## config.mk

```make
export PLATFORM = ihp-sg13g2
export DESIGN_NAME = sha3_msg_loader
export DESIGN_NICKNAME = d
export VERILOG_FILES = /design/src/rtl/sha3_msg_loader.sv
export SDC_FILE = /design/constraint.sdc
export NUM_CORES = 1
export LEC_CHECK = 0
export BUFFER_PORTS_ARGS = -buffer_cell sg13g2_buf_2
export CAP_MARGIN = 20
export CORE_ASPECT_RATIO = 0.9
export CORE_UTILIZATION = 32
export DETAILED_ROUTE_END_ITERATION = 8
export SETUP_SLACK_MARGIN = 0.5
export SYNTH_ARGS = -nofsm -noshare
export SYNTH_HDL_FRONTEND = slang
export SYNTH_SLANG_ARGS = --single-unit
export TNS_END_PERCENT = 5
```

## constraint.sdc

```tcl
create_clock -name clk -period 1.48 [get_ports clk]
set_input_delay 0.148 -clock clk [delete_from_list [all_inputs] [get_ports clk]]
set_output_delay 0.148 -clock clk [all_outputs]
set_load 0.01 [all_outputs]
```

## src/rtl/sha3_msg_loader.sv

```systemverilog
// Byte-stream front end for the sha3 request port: packs N/8 bytes big-endian
// into md_in, then holds the word on a req_valid/req_ready handshake.
//
// Handshakes:
// - A byte moves when s_valid && s_ready at a rising edge.
// - A request moves when req_valid && req_ready at a rising edge.
// - s_ready and req_valid depend only on the state register, never on inputs.
// - Once raised, req_valid stays high with md_in frozen until the request moves.
module sha3_msg_loader #(
    parameter  int N  = 344,
    localparam int NB = N / 8,
    localparam int IW = (NB > 1) ? $clog2(NB) : 1
) (
    input  logic         clk,
    input  logic         rstn,
    input  logic [7:0]   s_data,
    input  logic         s_valid,
    input  logic         s_last,
    output logic         s_ready,
    output logic [N-1:0] md_in,
    output logic         req_valid,
    input  logic         req_ready,
    output logic         err_len,
    output logic [15:0]  msg_count
);

    if ((N % 8) != 0 || N < 8) begin : g_bad_n
        $error("sha3_msg_loader: N must be a multiple of 8 and at least 8");
    end

    typedef enum logic [0:0] {
        FILL = 1'b0,
        SEND = 1'b1
    } state_t;

    localparam logic [IW-1:0] LAST_IDX = IW'(NB - 1);

    state_t        state_q, state_d;
    logic [IW-1:0] idx_q, idx_d;
    logic [N-1:0]  md_q, md_d;
    logic          err_len_q, err_len_d;
    logic [15:0]   msg_count_q, msg_count_d;

    logic          at_last_idx;
    logic          byte_fire;
    logic          req_fire;

    assign at_last_idx = (idx_q == LAST_IDX);
    assign byte_fire   = s_valid && (state_q == FILL);
    assign req_fire    = req_ready && (state_q == SEND);

    always_comb begin
        state_d     = state_q;
        idx_d       = idx_q;
        md_d        = md_q;
        err_len_d   = 1'b0;
        msg_count_d = msg_count_q;

        if (byte_fire) begin
            if (s_last != at_last_idx) begin
                // Too short or too long: the byte is dropped and the next one
                // starts a fresh message at index 0.
                err_len_d = 1'b1;
                idx_d     = '0;
            end else begin
                for (int b = 0; b < NB; b++) begin
                    if (idx_q == IW'(b)) begin
                        md_d[N-1-8*b -: 8] = s_data;
                    end
                end
                if (s_last) begin
                    idx_d   = '0;
                    state_d = SEND;
                end else begin
                    idx_d = idx_q + IW'(1);
                end
            end
        end

        if (req_fire) begin
            state_d     = FILL;
            msg_count_d = msg_count_q + 16'd1;
        end
    end

    always_ff @(posedge clk or negedge rstn) begin
        if (!rstn) begin
            state_q     <= FILL;
            idx_q       <= '0;
            md_q        <= '0;
            err_len_q   <= 1'b0;
            msg_count_q <= 16'd0;
        end else begin
            state_q     <= state_d;
            idx_q       <= idx_d;
            md_q        <= md_d;
            err_len_q   <= err_len_d;
            msg_count_q <= msg_count_d;
        end
    end

    assign s_ready   = (state_q == FILL);
    assign req_valid = (state_q == SEND);
    assign md_in     = md_q;
    assign err_len   = err_len_q;
    assign msg_count = msg_count_q;

endmodule

```

==> flow_summary.yaml, run 1 <==
cells_and_area:
  final_cell_mix: "419 x buf_2, 366 x dfrbpq_1, 344 x mux2_1"
  fillers: 4624
  area_delta_synth_final_pct: 27.8
  nets: 1522
  drive_gt1_share_pct: 35.9
  fin_util_pct: 41.7
  final_common_cell: "buf_2"
  stdcell_area_um2: 34000
detailed_routing:
  drt_wl_total_um: 67100
  vias_per_cell: 6.22
  drt_pass1_iterations: 4
  via_count: 9432
  drc: 0
  ant_nets: 0
  wl_per_cell_um: 44.3
  drtIter0Drc: 396
sta:
  finClkSkew_ps: 7.21
  tns_ps: 0
  fmax_mhz: 766
  slew_headroom_pct: 87.1
  whs_ps: 84.2
  drv_fanout: 1
  final-setup-viol-count: 0
  rsz0062_at_grt: "yes"
  hold_viol: 0
  setup_ws_ps: 175
  drv_slew: 0
  finalCriticalPeriod_ps: 1300
  min_period_over_period_pct: 88.2
  worst_pin_slew_ps: 324
synthesis:
  synth_seq_area_share_pct: 67.8
  syn_area_um2: 26600
  synth.avg_cell_area_um2: 27.8
  syn-num-nets: 970
  yosysUniqueCellTypes: 29
  synth_seq_cells: 368
  synthMuxAreaShare_pct: 23.5
  ys.warnings.count: 1
  synth_comb_area_leader: "multiplexers"
  synth_simple_gate_area_share_pct: 3.74
  synth-compound-area-share_pct: 0.410
  yosys.area_share.xor_xnor_pct: 0.929
  synth_cells: 957
placed_design:
  portBuffers: 375
  place_congestion: 0.595
  dpl_worst_slack_ps: 23.7
  placed_cell_area_um2: 31000
  hpwl_um: 51900
clocking:
  ctsHoldBuffers: 0
  cts_made_buffers: 55
  cts_buffer_depth: 3
  cts.htree.levels: 3
  cts_tree: "built"
  clock-sinks: 368
  clock_latency_ps: 280
  ctsRootBufferMaster: "buf_16"
  clkSlewWorstSetupHoldPaths_ps: 30
worst_setup_path:
  cp_max_fo: 8
  timing.rr.start: "idx_q[4]$_DFFE_PN0P_"
  crit_path_start: "idx_q[4]$_DFFE_PN0P_"
  critPathKind: "reg -> reg"
  worstPathArrival_ps: 1460
  startpoint_type: "register"
  worstSetupEndpointType: "register"
  required_ps: 1640
global_routing:
  grt_max_degree: 9
  antenna_found_initial: 0
  first_global_vias: 10500
  globalRouteTotalUtil_pct: 8.25
  overflow: 0
  grt_pass1_wl_um: 94900
status:
  status: "complete, but fails checks"
  violations: "max-fanout violations"
floorplanning:
  dieWidth_um: 339
  design.die.area_um2: 104000
  die_h_um: 308
  rows: 71
  n_tap_cell: 0
  initial_utilization_pct: 32.6
  ios: 376
  core_area_um2: 81400
pwr:
  leakage_nw: 3250
  p_per_area_nw_per_um2: 734
  vdd_ir_drop_max_v: 0.0144
job:
  maxCapViolCount: 0
min_path:
  hp-class: "in -> reg"
  hold_start: "req_ready"
-- worst paths after layout --
kind,to,slack (ps),cells after the start
worst min register to register,msg_count[15]$_DFFE_PN0P_,280,1
max in group asynchronous,md_in[63]$_DFFE_PN0P_,330,6
worst max-delay path,md_in[14]$_DFFE_PN0P_,180,6
worst min-delay path,msg_count[0]$_DFFE_PN0P_,80,3
worst max register to register,md_in[14]$_DFFE_PN0P_,180,6
min in group asynchronous,md_in[74]$_DFFE_PN0P_,150,1
-- cell type report --
| class | instances | area [um2] | share of cell area [%] |
|---|---|---|---|
| Inverter | 6 | 34.5 | 0.102 |
| Sequential cell | 368 | 18000 | 53.1 |
| Timing Repair Buffer | 598 | 5570 | 16.4 |
| Multi-Input combinational cell | 480 | 7700 | 22.7 |
| Clock buffer | 57 | 2590 | 7.61 |
| Antenna cell | 7 | 38.1 | 0.112 |
-- power by group --
part,total (W),internal (W),switching [W]
clock,0.00854,0.00560,0.00294
combinational,0.00165,0.000792,0.000858
sequential,0.0147,0.0144,0.000324
-- routing by layer --
metal / vias to the layer above / wire length [um] / track usage (%)
Metal3: 106 / 34000 / 15.1
Metal2: 4589 / 32300 / 18.2
Metal1: 4737 / - / -
Metal5: - / 0 / 0
Metal4: 0 / 793 / 0.0206
-- synth_stat cells --
cell        n  area, um2
mux2_1    344       6240
nand3_1    18        163
buf_2      34        308
nand2b_1   10       90.7
buf_8       2       47.2
buf_1      56        406
nor2b_2     1       12.7
nor3_1     15        136
o21ai_1     5       45.4
a22oi_1     1       10.8
xor2_1      4       58.1
nand4_1     5       54.4
inv_1       6       32.7
and2_1      5       45.4
dfrbpq_1  368      18000
a21o_1      2       25.4
xnor2_1    13        189
a21oi_1     3       27.2
nor2b_1     5       45.4
buf_4      11        160
and4_1      2       29.0
nor4_2      1       21.8
nand3b_1    1       12.7
nand2_1    23        167
nor2_1      9       65.3
nor4_1      8       87.1
or2_1       1       9.07
or4_1       1       14.5
and3_1      3       38.1
-- cells by family after synthesis --
kind of cell / count (synthesis)
simple gates: 108
compound gates: 11
mux: 344
flops: 368
xor+xnor: 17
buf+inv: 109
-- state kept, by name, summed over array words and instances (netlist names) --
| name | count |
|---|---|
| err_len | 1 |
| req_valid | 1 |
| msg_count | 16 |
| idx_q | 6 |
| md_in | 344 |
-- metrics by stage --
stage                     total power, W  instances
after floorplan                   0.0154        957
after global routing              0.0255       1509
after CTS                         0.0250       1504
final                             0.0249       1516
after detailed placement          0.0165       1437
after global placement            0.0165       1435
-- repair_timing --
item / CTS / global route
pin swaps: 6 / 4
setup buffers: 10 / 5
resized for setup: 29 / 18
endpoints found under the setup margin: 404 / 470
-- worst max-delay path: stages, from the launching register on --
cell and delay (ps):
dfrbpq_1 210, buf_8 100, or4_1 240, buf_1 90
nor3_1 140, buf_2 220, mux2_1 190
Note: power is estimated with default switching activity, not from simulation.
==> run 2, diff against run 1 <==
Settings changed: CORE_MARGIN set to 35.
==> run 2 against run 1 <==
- the flow now finishes without violations
- flip-flop and latch count did not move
- global-route usage fell by 0.99 points
- combinational power rose by 9.7%
- die area rose by 23%
- clock power barely moved
==> flow_summary.yaml, run 2 (synthesis results as in run 1) <==
clocking:
  cts_tree: "built"
  clkSlewWorstSetupHoldPaths_ps: 30
  clock_latency_ps: 290
  ctsHoldBuffers: 0
  cts_buffer_depth: 3
  clock-sinks: 368
  ctsRootBufferMaster: "buf_16"
  cts.htree.levels: 3
  cts_made_buffers: 55
pwr:
  leakage_nw: 3260
  p_int_w: 0.0208
  pwr-share-clk_pct: 34.2
  combPwrFrac_pct: 7.3
  seqPwrFrac_pct: 58.6
  p_sw_share_pct: 16.8
  switching_power_w: 0.00419
  vdd_ir_drop_max_v: 0.0168
  p_per_area_nw_per_um2: 738
cells_and_area:
  multi_input_area_um2: 7720
  seqCellArea_um2: 18000
  fillers: 4631
  final_common_cell: "buf_2"
  diodes: 0
  largest_reg_flops: 344
  area_delta_synth_final_pct: 27.4
  nets: 1513
  fin_util_pct: 41.6
  final_cell_mix: "430 x buf_2, 365 x dfrbpq_1, 344 x mux2_1"
  drive_gt1_share_pct: 36.9
floorplanning:
  initial_utilization_pct: 32.6
  die_h_um: 343
  dieWidth_um: 374
  design.die.area_um2: 128000
  rows: 71
  n_tap_cell: 0
  core_area_um2: 81400
  ios: 376
sta:
  worst_pin_slew_ps: 329
  hold_viol: 0
  rsz0062_at_grt: "yes"
  drv_fanout: 0
  fmax_mhz: 765
  tns_ps: 0
  final-setup-viol-count: 0
  finalCriticalPeriod_ps: 1310
  finClkSkew_ps: 9.66
  min_period_over_period_pct: 88.4
  slew_headroom_pct: 86.9
  drv_slew: 0
global_routing:
  metal2_usage_pct: 20.6
  first_global_vias: 10200
  antenna_found_initial: 0
  grt_pass1_wl_um: 99600
  use_metal3_pct: 9.54
  grt_use_metal4_pct: 0
  grt_max_degree: 9
  overflow: 0
  globalRouteTotalUtil_pct: 7.27
  top_usage_layer: "Metal2"
detailed_routing:
  vias_per_cell: 6.41
  ant_nets: 0
  drt_wl_total_um: 74000
  drtIter0Drc: 586
  wl_per_cell_um: 49.3
  drc: 0
  drt_pass1_iterations: 4
  via_count: 9616
placed_design:
  hpwl_um: 58600
  place_congestion: 0.508
  portBuffers: 375
worst_setup_path:
  cp_top_family: "simple AND/OR/NAND/NOR gates"
  crit_buf_inv: 1
  worstPathArrival_ps: 1470
  crit_cells: 4
  startpoint_type: "register"
  critPathMaxStageDelay_ps: 330
  worstSetupEndpointType: "register"
  crit_slowest_cell: "and3_2"
  critPathKind: "reg -> reg"
  rr_worst_depth: 4
  cp_max_fo: 8
  required_ps: 1640
  worstPathCellList: "buf_1, nor4_1, and3_2, mux2_1"
job:
  maxCapViolCount: 0
min_path:
  hp-class: "in -> reg"
  hold_depth: 3
status:
  status: "completed"
-- run 2: cell types whose count changed in the layout (fill, tap and decap cells not counted), sizes merged --
cell,change
buf,-9
antennanp,-7
-- run 2: cell type report --
class	count	area share, %
clock buffer	57	7.64
inverter	6	0.102
multi-input combinational	480	22.8
sequential	368	53.3
timing repair buffer	589	16.2
-- run 2: worst reg2reg max path, stage by stage, from the launching register on --
cell	delay, ps
dfrbpq_1	200
buf_1	140
nor4_1	320
and3_2	330
mux2_1	190
-- run 2: timing repair --
item / in CTS / in global routing
gates resized for setup: 35 / 23
gates cloned: 0 / 0
pin swaps: 5 / 4
setup buffers: 12 / 8
setup endpoints to repair: 362 / 367
-- run 2: layer usage --
layer	vias up	routed length, um	part of all wire, %
Metal5	-	2	0.0027
Metal4	2	1210	1.6
Metal3	184	26500	36
Metal2	4737	46300	63
Metal1	4693	-	-
-- run 2: power groups by stage --
stage | sequential (W) | combinational (W) | clock (W)
2_1_floorplan | 0.0148 | 0.000529 | 0
3_3_place_gp | 0.0147 | 0.00179 | 0
3_5_place_dp | 0.0147 | 0.00181 | 0
4_1_cts | 0.0146 | 0.00183 | 0.00862
5_1_grt | 0.0147 | 0.00194 | 0.00894
6_report | 0.0146 | 0.00181 | 0.00854
-- run 2: through the flow --
step | hold WS [ps] | total power (W) | setup slack [ps] | std cells | cell area, um2
3_5_place_dp | 281 | 0.0166 | 67.9 | 1423 | 30800
3_3_place_gp | 270 | 0.0165 | 48.2 | 1422 | 30800
2_1_floorplan | 245 | 0.0154 | 236 | 957 | 26700
4_1_cts | 45.7 | 0.0251 | 214 | 1492 | 33700
5_1_grt | 53.4 | 0.0256 | 128 | 1500 | 33900
6_report | 94.8 | 0.0250 | 172 | 1500 | 33900
-- run 2: path summary, 6_finish.rpt --
check / slack, ps / to / startpoint
setup / recovery: 170 / md_in[82]$_DFFE_PN0P_ / idx_q[1]$_DFFE_PN0P_
hold / removal: 90 / msg_count[0]$_DFFE_PN0P_ / req_ready
setup reg to reg: 170 / md_in[82]$_DFFE_PN0P_ / idx_q[1]$_DFFE_PN0P_
hold reg to reg: 290 / msg_count[15]$_DFFE_PN0P_ / msg_count[15]$_DFFE_PN0P_
max in group asynchronous: 580 / md_in[210]$_DFFE_PN0P_ / rstn
min in group asynchronous: 300 / md_in[243]$_DFFE_PN0P_ / rstn
